File: config.mk
export PLATFORM = asap7
export DESIGN_NAME = tx_dqpsk_modulator
export DESIGN_NICKNAME = d
export VERILOG_FILES = /design/src/rtl/tx_dqpsk_modulator.sv
export SDC_FILE = /design/constraint.sdc
export NUM_CORES = 1
export LEC_CHECK = 0
export BUFFER_PORTS_ARGS = -buffer_cell BUFx2_ASAP7_75t_R
export CORE_MARGIN = 3
export CORE_UTILIZATION = 40
export CORNER = TC
export DETAILED_ROUTE_END_ITERATION = 7
export SETUP_SLACK_MARGIN = 40.0
export SLEW_MARGIN = 20
export SYNTH_ARGS = -nofsm -noshare
export SYNTH_HDL_FRONTEND = slang
export SYNTH_SLANG_ARGS = --single-unit
File: constraint.sdc
# times in ps, capacitances in fF
create_clock -name clk -period 350 [get_ports clk]
set_clock_uncertainty 20 [all_clocks]
set_input_delay 70 -clock clk [delete_from_list [all_inputs] [get_ports clk]]
set_output_delay 70 -clock clk [all_outputs]
set_load 0.5 [all_outputs]
File: src/rtl/tx_dqpsk_modulator.sv
// ---------------------------------------------------------------------------
// tx_dqpsk_modulator
//   Turns a byte stream into 24-bit complex baseband samples {I[11:0], Q[11:0]}.
//   Each frame starts with a run of preamble symbols (dibit 2'b11). The payload
//   dibits follow, MSB dibit first. Symbols are differentially encoded as
//   Gray-coded phase increments, so a receiver can ignore any 90-degree carrier
//   rotation. Every symbol is held for SPS output samples.
//
// Ports
//   clk        system clock
//   rst        asynchronous, active-high reset
//   in_valid   payload byte valid
//   in_data    payload byte
//   in_last    final byte of the frame
//   in_ready   byte accepted when in_valid && in_ready
//   out_valid  sample valid
//   out_data   {I, Q} sample, I in [23:12]
//   out_ready  sample taken when out_valid && out_ready
//   underrun   1-cycle pulse: a byte was needed mid-frame and none was offered
//
// state     | meaning
// ----------+-----------------------------------------------------------
// S_IDLE    | no frame; waiting for the first byte
// S_PREAMBLE| emitting PREAMBLE_SYMS symbols of dibit 2'b11
// S_DATA    | emitting the 4 dibits of the latched byte
// S_WAIT    | underrun mid-frame; phase held until the next byte arrives
// ---------------------------------------------------------------------------
module tx_dqpsk_modulator #(
  parameter int SPS           = 4,
  parameter int PREAMBLE_SYMS = 16,
  parameter int AMP           = 1024
) (
  input  logic        clk,
  input  logic        rst,
  input  logic        in_valid,
  input  logic [7:0]  in_data,
  input  logic        in_last,
  output logic        in_ready,
  output logic        out_valid,
  output logic [23:0] out_data,
  input  logic        out_ready,
  output logic        underrun
);

  localparam int SW = (SPS > 1) ? $clog2(SPS) : 1;
  localparam int PW = (PREAMBLE_SYMS > 1) ? $clog2(PREAMBLE_SYMS) : 1;
  // sym_cnt is shared by the preamble and the data phase, so it must hold 0..3 too.
  localparam int CW = (PW > 2) ? PW : 2;

  localparam logic [SW-1:0] SAMP_LAST = SW'(SPS - 1);
  localparam logic [CW-1:0] PRE_LAST  = CW'(PREAMBLE_SYMS - 1);
  localparam logic [CW-1:0] DATA_LAST = CW'(3);
  localparam logic [11:0]   POS_AMP   = 12'(AMP);
  localparam logic [11:0]   NEG_AMP   = 12'(-AMP);
  localparam logic [1:0]    PRE_DIBIT = 2'b11;

  typedef enum logic [1:0] {S_IDLE, S_PREAMBLE, S_DATA, S_WAIT} state_t;

  state_t          state, state_nxt;
  logic [1:0]      phase, phase_nxt;
  logic [SW-1:0]   samp_cnt, samp_nxt;
  logic [CW-1:0]   sym_cnt, sym_nxt;
  logic [7:0]      byte_q, byte_nxt;
  logic            last_q, last_nxt;
  logic            underrun_q, underrun_nxt;
  logic            in_ready_c;
  logic            out_hs;
  logic            samp_last;
  logic [11:0]     i_val, q_val;

  // Gray map: adjacent dibits differ by one bit and by one quarter turn.
  function automatic logic [1:0] gray_inc(input logic [1:0] dibit);
    logic [1:0] inc;
    case (dibit)
      2'b00:   inc = 2'd0;
      2'b01:   inc = 2'd1;
      2'b11:   inc = 2'd2;
      default: inc = 2'd3;
    endcase
    return inc;
  endfunction

  function automatic logic [1:0] dibit_of(input logic [7:0] b, input logic [1:0] idx);
    logic [1:0] d;
    case (idx)
      2'd0:    d = b[7:6];
      2'd1:    d = b[5:4];
      2'd2:    d = b[3:2];
      default: d = b[1:0];
    endcase
    return d;
  endfunction

  assign out_valid = (state == S_PREAMBLE) || (state == S_DATA);
  assign out_hs    = out_valid && out_ready;
  assign samp_last = (samp_cnt == SAMP_LAST);
  assign in_ready  = in_ready_c && !rst;
  assign underrun  = underrun_q;

  // I is negative for phases 1 and 2, Q for phases 2 and 3.
  assign i_val    = (phase[1] ^ phase[0]) ? NEG_AMP : POS_AMP;
  assign q_val    = phase[1] ? NEG_AMP : POS_AMP;
  assign out_data = out_valid ? {i_val, q_val} : 24'd0;

  always_ff @(posedge clk or posedge rst) begin
    if (rst) begin
      state      <= S_IDLE;
      phase      <= 2'd0;
      samp_cnt   <= '0;
      sym_cnt    <= '0;
      byte_q     <= 8'd0;
      last_q     <= 1'b0;
      underrun_q <= 1'b0;
    end else begin
      state      <= state_nxt;
      phase      <= phase_nxt;
      samp_cnt   <= samp_nxt;
      sym_cnt    <= sym_nxt;
      byte_q     <= byte_nxt;
      last_q     <= last_nxt;
      underrun_q <= underrun_nxt;
    end
  end

  // phase always holds the phase of the symbol currently on out_data, so the
  // increment for a new symbol is applied as that symbol is entered.
  always_comb begin
    state_nxt    = state;
    phase_nxt    = phase;
    samp_nxt     = samp_cnt;
    sym_nxt      = sym_cnt;
    byte_nxt     = byte_q;
    last_nxt     = last_q;
    underrun_nxt = 1'b0;
    in_ready_c   = 1'b0;

    case (state)
      S_IDLE: begin
        in_ready_c = 1'b1;
        if (in_valid) begin
          byte_nxt  = in_data;
          last_nxt  = in_last;
          phase_nxt = gray_inc(PRE_DIBIT);
          samp_nxt  = '0;
          sym_nxt   = '0;
          state_nxt = S_PREAMBLE;
        end
      end

      S_PREAMBLE: begin
        if (out_hs) begin
          if (!samp_last) begin
            samp_nxt = samp_cnt + SW'(1);
          end else begin
            samp_nxt = '0;
            if (sym_cnt == PRE_LAST) begin
              sym_nxt   = '0;
              phase_nxt = phase + gray_inc(dibit_of(byte_q, 2'd0));
              state_nxt = S_DATA;
            end else begin
              sym_nxt   = sym_cnt + CW'(1);
              phase_nxt = phase + gray_inc(PRE_DIBIT);
            end
          end
        end
      end

      S_DATA: begin
        if (out_hs) begin
          if (!samp_last) begin
            samp_nxt = samp_cnt + SW'(1);
          end else begin
            samp_nxt = '0;
            if (sym_cnt != DATA_LAST) begin
              sym_nxt   = sym_cnt + CW'(1);
              phase_nxt = phase + gray_inc(dibit_of(byte_q, sym_cnt[1:0] + 2'd1));
            end else begin
              sym_nxt = '0;
              if (last_q) begin
                state_nxt = S_IDLE;
              end else begin
                // Only here does in_ready depend on out_ready: the next byte is
                // taken in the same cycle as the final sample, leaving no gap.
                in_ready_c = 1'b1;
                if (in_valid) begin
                  byte_nxt  = in_data;
                  last_nxt  = in_last;
                  phase_nxt = phase + gray_inc(in_data[7:6]);
                end else begin
                  underrun_nxt = 1'b1;
                  state_nxt    = S_WAIT;
                end
              end
            end
          end
        end
      end

      S_WAIT: begin
        in_ready_c = 1'b1;
        if (in_valid) begin
          byte_nxt  = in_data;
          last_nxt  = in_last;
          phase_nxt = phase + gray_inc(in_data[7:6]);
          samp_nxt  = '0;
          sym_nxt   = '0;
          state_nxt = S_DATA;
        end
      end

      default: state_nxt = S_IDLE;
    endcase
  end

endmodule

==> Word level (Yosys, flattened, before mapping) <==
Cells that the tools add are included.
{ "totals": {"reg_bits": 20, "input_bits": 13, "output_inout_bits": 27, "wordCells": 145} }
{ "classes": {"add_sub_neg": 8, "n_eq_ne": 28, "n_mux": 83, "bitwise_logic": 1, "reduce_logical": 18} }
{ "op_table": {"columns": ["cell", "count"], "rows": [
  ["$mux 2", 41],
  ["$mux 8", 5],
  ["$mux 4", 7],
  ["$mux 12", 2],
  ["$mux 24", 1],
  ["$pmux 2 s3", 4],
  ["$mux 1", 16],
  ["$ne 2x2->1 const B", 8],
  ["$pmux 2 s4", 2],
  ["$pmux 8 s2", 1],
  ["$reduce_and 5->1", 3],
  ["$eq 2x2->1 const B", 7],
  ["$pmux 4 s3", 1],
  ["$eq 2x1->1 const B", 5],
  ["$logic_not 2->1", 5],
  ["$reduce_and 9->1", 1],
  ["$add 2x2->2", 4],
  ["$reduce_and 8->1", 1],
  ["$ne 2x1->1 const B", 3],
  ["$ne 3x2->1 const B", 2],
  ["$add 2x1->2 const B", 2],
  ["$add 4x1->4 const B", 1],
  ["$eq 4x4->1 const B", 1],
  ["$ne 4x2->1 const B", 1],
  ["other kinds (11)", 14]
]} }

==> Depth between registers and ports, before layout <==
Gate-level depths: netlist of the first run.
{ "depth": {"depth_word": 18, "mapped_depth": 7, "depth_no_buf": 6} }

==> Worst setup path after synthesis of the first run <==
Ideal clock, no wire load.
{ "synth_timing": {"path_type": "reg2reg", "start": "register state[0]", "end": "register phase[1]", "setup_time_ps": 20.5, "arrival_ps": 292.5, "t_required_ps": 309.5, "slack_ps": 17.0, "stages_incl_launch_ff": 8, "path_buffers": 1, "period_less_slack_ps": 333.0, "cell_sequence": "DFFASRHQNx1 > BUFx6f > XNOR2x1 > OR4x2 > NAND2x1 > OA211x2 > AO221x1 > AO221x2"} }
{ "synth_via": {"elab_chain_len": 5, "elab_cells_between_ends": 16, "classes_between": "eq/ne (11); mux (1); reduce/logical (4)"} }
{ "synth_rtl": {"columns": ["item", "line_no", "text"], "rows": [
  ["start, declared", "59", "state_t state, state_nxt;"],
  ["start signal, assigned", "115", "state <= state_nxt;"],
  ["$eq 2x1->1 / $eq 2x2->1 (equally long branches)", "94, 137", null],
  ["$logic_or 1x1->1", "94", "assign out_valid = (state == S_PREAMBLE) || (state == S_DATA);"],
  ["$logic_and 1x1->1", "95", "assign out_hs = out_valid && out_ready;"],
  ["$ne 2x2->1 (no line)", null, null],
  ["$reduce_and 8->1 (no line)", null, null],
  ["end signal, assigned", "116", "phase <= phase_nxt;"],
  ["end, declared", "60", "logic [1:0] phase, phase_nxt;"]
]} }
Several ways; a longest one is shown, not always the timed one.
A chain may end at the register's enable or synchronous reset.

==> Worst setup path after layout of the first run <==
{ "layout_timing": {"start": "register samp_cnt[1]", "end": "output port in_ready"} }
{ "layout_via": {"elab_chain_len": 5} }
{ "layout_rtl": {"columns": ["item", "line_no", "text"], "rows": [
  ["start, declared", "61", "logic [SW-1:0] samp_cnt, samp_nxt;"],
  ["start signal, assigned", "117", "samp_cnt <= samp_nxt;"],
  ["$eq 2x2->1", "96", "assign samp_last = (samp_cnt == SAMP_LAST);"],
  ["$mux 1", "170", "if (!samp_last) begin"],
  ["$mux 1", "169", "if (out_hs) begin"],
  ["$pmux 1 s2", "137", "case (state)"],
  ["$logic_and 1x1->1", "97", "assign in_ready = in_ready_c && !rst;"],
  ["end, declared", "38", "output logic in_ready,"]
]} }
Every way passes these cells.

==> impl_results.md, run 1 <==
* Detailed Place HPWL at roughly 420 µm
* Relative area change from synthesis to final layout at 25.5%
* Slowest stage cell, crit path: DFFASRHQNx1_ASAP7_75t_R
* Deepest level of the CTS H-tree at 1
* Worst hold path type: in -> reg
* Max rail drop VDD at roughly 2.9 mV
* Via count of the first global-routing pass at ~1600
* Synthesized area divided by synthesized cell count at ~0.12 µm²
* Final number of hold-violating endpoints at 0
* Clock period minus worst slack at between 300 and 400 ps
* Max-slew violation count at 0
* Synth area leaders: DFFASRHQNx1_ASAP7_75t_R (34%), BUFx2_ASAP7_75t_R (8.4%), NAND2x1_ASAP7_75t_R (7.8%)
* Sinks on Clock Net at 20
* Minimum hold slack at between 15 and 20 ps
* Initial core utilization at 0.430
* MaxCap Viol Count at 0
* Maximum number of buffers from clock root to sink at 2
* Slew at the pin with the worst max-slew slack at slightly above 60 ps
* Inserted Diodes at 0
* Element type at the critical path start: flop
* Pin count of the biggest net entering global routing at 21
* Count of vias placed by the detailed router at between 1500 and 2000
* Area share of the leading cell type in the synthesized netlist at 0.337
* Wire length of the first global-routing pass at 788 µm
* Cell with the most instances after synthesis: BUFx2_ASAP7_75t_R
* Root Driver: BUFx2_ASAP7_75t_R
* Part of the total power dissipated in combinational logic at 0.712
* Post-CTS clock slew at the launch and capture registers of the worst setup and hold paths at ~35 ps
* Core box area at about 52 µm²
* Site Rows at 26
* Die H at between 10 and 15 µm
* Max Clk Rate at slightly below 3000 MHz
* Primary flip-flop cell chosen by synthesis mapping: DFFASRHQNx1_ASAP7_75t_R
* Clock buffer count from CTS at 3
* DRT Wirelength at slightly above 500 µm
* Cell count after synthesis at roughly 180
* Final setup violating endpoints at 0
* Yosys synthesis warning count at 1
* Number of buffer and inverter instances along the worst setup path at 2
* Final estimated routing congestion in global placement at around 0.52
* Number of top-level pins at 40
* Sequential cell area fraction in the yosys report at 0.337
* Netlist cell types at 31
* Nets at approximately 260
* DRC violation count after routing at 0
* Outcome: finished clean
* Cell family with most CP delay: flip-flops
* Count of filler cells inserted in the layout at 313
* RSZ-0062 raised after global routing: true
* Final critical-path share of the clock period at 0.960
* Post-route total power at 0.541 mW
* Delay contributed by the slowest stage of the critical path at 73 ps
* Clk Latency, worst-skew pair at 47 ps
* Routed length on M2 at roughly 190 µm
* Clock network fraction of total power at 0.055
* Die Width at around 13 µm
* Global Route Usage Sum at 0.0340
* Per-cell via count in the routed design at a little under 6
* Sw frac at 0.395
* Die area at approximately 180 µm²
* Setup TNS at 0 ps
* Post-detailed-route count of antenna-violating nets at 0
* Number of detailed-route iterations in the first pass at 4
* Critical path, cell by cell: INVx1, AND3x1, AND4x1, OA21x2, BUFx3
* Slew margin rel. at 0.809
* Mapped cell area at between 20 and 25 µm²
* IO buf count at 19
* Internal power component at around 0.33 mW
* Proportion of synthesized flip-flops having asynchronous set or reset at 1.00
* Total global routing overflow at 0
* Most numerous cell types in the synthesized netlist: BUFx2_ASAP7_75t_R (26), DFFASRHQNx1_ASAP7_75t_R (20), INVx1_ASAP7_75t_R (20), NAND2x1_ASAP7_75t_R (20), OA21x2_ASAP7_75t_R (15)
* Switch Pwr at 0.213 mW
* Power Dens Cells at about 19000 mW/mm²
* Leading area contributor after synthesis: DFFASRHQNx1_ASAP7_75t_R
* Number of storage elements in the synthesis netlist at 20
* Critical Path End Type: output pin
* Largest fanout of any net on the critical path at 3
* Total M3 wirelength after detailed routing at around 220 µm
* Flop pwr share at 0.233
* Count of routing violations after the opening detailed-route iteration at between 60 and 70
* Worst Path Required at about 260 ps
* Routed wire length on M4 at roughly 54 µm
* Worst setup path class: reg -> out
* TritonCTS clock tree: done
* Post-DR wirelength/cell at between 1.5 and 2 µm
* Data arrival at the endpoint of the critical path at 246 ps
* Leakage power of the design at roughly 20 nW
* Share of cells above drive strength 1 at 0.376
-- cell usage in the layout, fill, tap and decap left out, types with 3 or more instances in the layout --
| cell type | n |
|---|---|
| AND2x2_ASAP7_75t_R | 6 |
| AND3x1_ASAP7_75t_R | 8 |
| AND4x1_ASAP7_75t_R | 3 |
| AO21x1_ASAP7_75t_R | 12 |
| AOI211x1_ASAP7_75t_R | 3 |
| AOI21x1_ASAP7_75t_R | 4 |
| BUFx2_ASAP7_75t_R | 16 |
| BUFx3_ASAP7_75t_R | 27 |
| BUFx6f_ASAP7_75t_R | 6 |
| DFFASRHQNx1_ASAP7_75t_R | 20 |
| INVx1_ASAP7_75t_R | 18 |
| NAND2x1_ASAP7_75t_R | 19 |
| NOR2x1_ASAP7_75t_R | 6 |
| OA211x2_ASAP7_75t_R | 6 |
| OA21x2_ASAP7_75t_R | 15 |
| OAI21x1_ASAP7_75t_R | 4 |
| OR3x1_ASAP7_75t_R | 5 |
| TIEHIx1_ASAP7_75t_R | 20 |
| TIELOx1_ASAP7_75t_R | 20 |
| XNOR2x2_ASAP7_75t_R | 4 |
-- path summary, 6_finish.rpt --
kind,to,from,slack (ps),cells past startpoint
max in group asynchronous,underrun,rst,257,3
worst min-delay path,byte_q[1],in_data[1],18,2
worst max register to register,phase[1],state[1],26,8
worst max-delay path,in_ready,samp_cnt[1],14,5
min in group asynchronous,byte_q[2],rst,29,3
worst min register to register,byte_q[4],byte_q[4],48,2
-- through the flow --
stage / util / setup WS [ps] / cell area (µm²) / cells
finish: 0.540 / 14.1 / 28.2 / 294
global route: 0.540 / 6.37 / 28.2 / 294
CTS: 0.523 / 8.30 / 27.4 / 287
detailed placement: 0.494 / 32.4 / 25.9 / 273
global placement: 0.494 / 33.3 / 25.9 / 273
floorplan: - / 24.6 / 24.2 / 220
-- sequential cells by signal (all words and copies together), names as in the netlist --
register and count:
sym_cnt 4, phase 2, state 2, samp_cnt 2, last_q 1, underrun 1
byte_q 8
-- logic make-up (layout without fill, tap and decap cells) --
logic type	Yosys count	in the layout	share of synthesized area
and+or+nand+nor	57	57	0.235
other	2	40	0.00389
xor gates and xnor gates	7	7	0.0506
buffers and inverters	47	69	0.130
DFF	20	20	0.337
AOI/OAI and AO/OA	49	49	0.244
-- power groups by stage --
stage	logic, mW	registers, mW	clock network (mW)
final	0.385	0.126	0.0299
after global placement	0.312	0.132	0
after floorplan	0.273	0.124	0
after global routing	0.406	0.129	0.0322
after CTS	0.354	0.127	0.0307
after detailed placement	0.313	0.131	0
-- per-layer routing --
metal,vias up,part of all wire,track usage
M1,674,-,-
M2,914,0.37,0.0688
M3,88,0.43,0.0603
M4,28,0.10,0.0164
M5,0,0.092,0.0222
M6,0,0,0
M7,-,0,0
-- timing repair --
action                                  CTS  global route
endpoints found under the setup margin   17             9
resized for setup                         9             7
hold buffers                              0             0
setup buffers                            11             7
pin swaps                                 5             4
gates cloned                              0             0
-- cell type report --
cell class | instances | area (µm²) | share of cell area
Tap cell | 52 | 1.52 | 0.0537
Sequential cell | 20 | 7.58 | 0.269
Clock buffer | 3 | 0.219 | 0.00775
Inverter | 20 | 0.948 | 0.0336
Multi-Input combinational cell | 113 | 12.0 | 0.426
Tie cell | 40 | 1.75 | 0.0620
Timing Repair Buffer | 46 | 4.18 | 0.148
Note: power is estimated with default switching activity, not from simulation.
==> inputs of run 2 (changes only) <==
--- a/config.mk
+++ b/config.mk
@@ -5,11 +5,11 @@
 export SDC_FILE = /design/constraint.sdc
 export NUM_CORES = 1
 export LEC_CHECK = 0
-export BUFFER_PORTS_ARGS = -buffer_cell BUFx2_ASAP7_75t_R
 export CORE_MARGIN = 3
 export CORE_UTILIZATION = 40
 export CORNER = TC
 export DETAILED_ROUTE_END_ITERATION = 7
+export DONT_BUFFER_PORTS = 1
 export SETUP_SLACK_MARGIN = 40.0
 export SLEW_MARGIN = 20
 export SYNTH_ARGS = -nofsm -noshare
==> impl_results.md, run 2 (synthesis results as in run 1) <==
* Outcome: finished clean
* Site Rows at 26
* Biggest registers after layout: byte_q: 8 flops, sym_cnt: 4 flops
* Post-DR wirelength/cell at about 1.8 µm
* Endpoint of the worst register-to-register path: phase[1]
* TritonCTS clock tree: done
* Worst hold path type: in -> async
* Count of vias placed by the detailed router at approximately 1700
* Clock buffer count from CTS at 3
* Max Clk Rate at 3160 MHz
* Maximum number of buffers from clock root to sink at 2
* Slew at the pin with the worst max-slew slack at roughly 63 ps
* Deepest level of the CTS H-tree at 1
* Element type at the critical path start: flop
* Minimum hold slack at 11.5 ps
* Slew margin rel. at 0.804
* Worst-case register-to-register setup slack at 35 ps
* Number of detailed-route iterations in the first pass at 2
* IO buf count at 0
* Global Route Usage Sum at 0.0337
* Commonest cells after routing, fill and taps aside: BUFx3_ASAP7_75t_R (22), TIELOx1_ASAP7_75t_R (20), DFFASRHQNx1_ASAP7_75t_R (20), TIEHIx1_ASAP7_75t_R (20)
* Max-slew violation count at 0
* Die H at ~13 µm
* Post-CTS clock slew at the launch and capture registers of the worst setup and hold paths at ~34 ps
* Per-cell via count in the routed design at a little over 6
* Data arrival at the endpoint of the critical path at roughly 230 ps
* Sinks on Clock Net at 20
* Final number of hold-violating endpoints at 0
* Worst reg2reg startpoint: sym_cnt[0]
* Most common library cell in the layout ignoring fill and taps: BUFx3_ASAP7_75t_R
* Relative area change from synthesis to final layout at 19.8%
* Share of cells above drive strength 1 at 0.346
* Core box area at roughly 52 µm²
* Count of filler cells inserted in the layout at approximately 290
* Leakage power of the design at between 15 and 20 nW
* Nets at 243
* Power Dens Cells at between 15000 and 20000 mW/mm²
* Setup TNS at 0 ps
* Clk Latency, worst-skew pair at 46 ps
* Worst Path Required at ~260 ps
* Count of cells along the worst register-to-register path at 7
* Routed length on M2 at 176 µm
* Routed wire length on M4 at ~70 µm
* Total global routing overflow at 0
* Max rail drop VDD at about 3.2 mV
* Final setup violating endpoints at 0
* Worst setup path class: reg -> out
* Die Width at around 13 µm
* Critical Path End Type: output pin
* Initial core utilization at 0.430
* Post-detailed-route count of antenna-violating nets at 0
* Final estimated routing congestion in global placement at ~0.51
* Post-place setup slack at 32.0 ps
* Wire length of the first global-routing pass at approximately 800 µm
* Count of routing violations after the opening detailed-route iteration at 40
* Die area at around 180 µm²
* Max Used Layer: M5
* Clock period minus worst slack at around 320 ps
* Reg with most FFs: byte_q
* Root Driver: BUFx2_ASAP7_75t_R
* Number of top-level pins at 40
* Worst Slack Setup Final at 33.9 ps
* DRT Wirelength at just over 500 µm
* Pin count of the biggest net entering global routing at 21
* Max FFs per register at 8
* RSZ-0062 raised after global routing: true
* DRC violation count after routing at 0
* Final critical-path share of the clock period at 0.903
* Detailed Place HPWL at about 410 µm
* Via count of the first global-routing pass at about 1500
* Largest fanout of any net on the critical path at 3
* Core occupancy in the finished layout at 0.515
* Total M3 wirelength after detailed routing at between 200 and 250 µm
* MaxCap Viol Count at 0
* Inserted Diodes at 0
## run 2: area by class of cell
cell class / instances / area [µm²] / share of cell area
tie cells: 40 / 1.75 / 0.0649
repair buffers: 32 / 2.77 / 0.103
well taps: 52 / 1.52 / 0.0562
clock buffers: 3 / 0.219 / 0.00811
inverters: 20 / 0.919 / 0.0341
multi-input cells: 113 / 12.2 / 0.453
flip-flops and latches: 20 / 7.58 / 0.281
## run 2: metrics by stage
stage	instances	instance area, µm²	total power, mW
6_report	280	27.0	0.487
5_1_grt	280	27.0	0.511
4_1_cts	267	25.9	0.474
3_5_place_dp	252	24.3	0.421
3_3_place_gp	252	24.3	0.418
2_1_floorplan	220	24.2	0.397
## run 2: critical path: stages, from the launching register on
cell and delay [ps]:
DFFASRHQNx1_ASAP7_75t_R 76, INVx1_ASAP7_75t_R 23, AND2x4_ASAP7_75t_R 23, AND4x1_ASAP7_75t_R 32, OA21x2_ASAP7_75t_R 25
## run 2: power breakdown
| part | switching, mW | total, mW | internal (mW) |
|---|---|---|---|
| Sequential | 0.0271 | 0.127 | 0.0995 |
| Combinational | 0.156 | 0.332 | 0.176 |
| Clock | 0.0199 | 0.0289 | 0.00898 |
## run 2: routing by layer
layer | GRT usage | up-vias
M1 | - | 646
M2 | 0.0691 | 920
M3 | 0.0583 | 98
M4 | 0.0201 | 28
M5 | 0.0186 | 0
M6 | 0 | 0
M7 | 0 | -
## run 2: how the worst max path moves through the flow
| stage | startpoint | to | cells past startpoint |
|---|---|---|---|
| 2_1_floorplan | state[0] | phase[1] | 7 |
| 3_3_place_gp | state[1] | phase[1] | 7 |
| 3_5_place_dp | sym_cnt[1] | byte_q[3] | 6 |
| 4_1_cts | state[1] | in_ready | 4 |
| 5_1_grt | sym_cnt[1] | in_ready | 4 |
| 6_report | state[1] | in_ready | 4 |
## run 2: repair_timing
action                                 in CTS  in global routing
setup endpoints to repair                  15                  8
hold buffers                                0                  8
endpoints found under the hold margin       0                  8
pin swaps                                   4                  4
setup buffers                              12                  5
gates resized for setup                     6                  2
cloned                                      0                  0
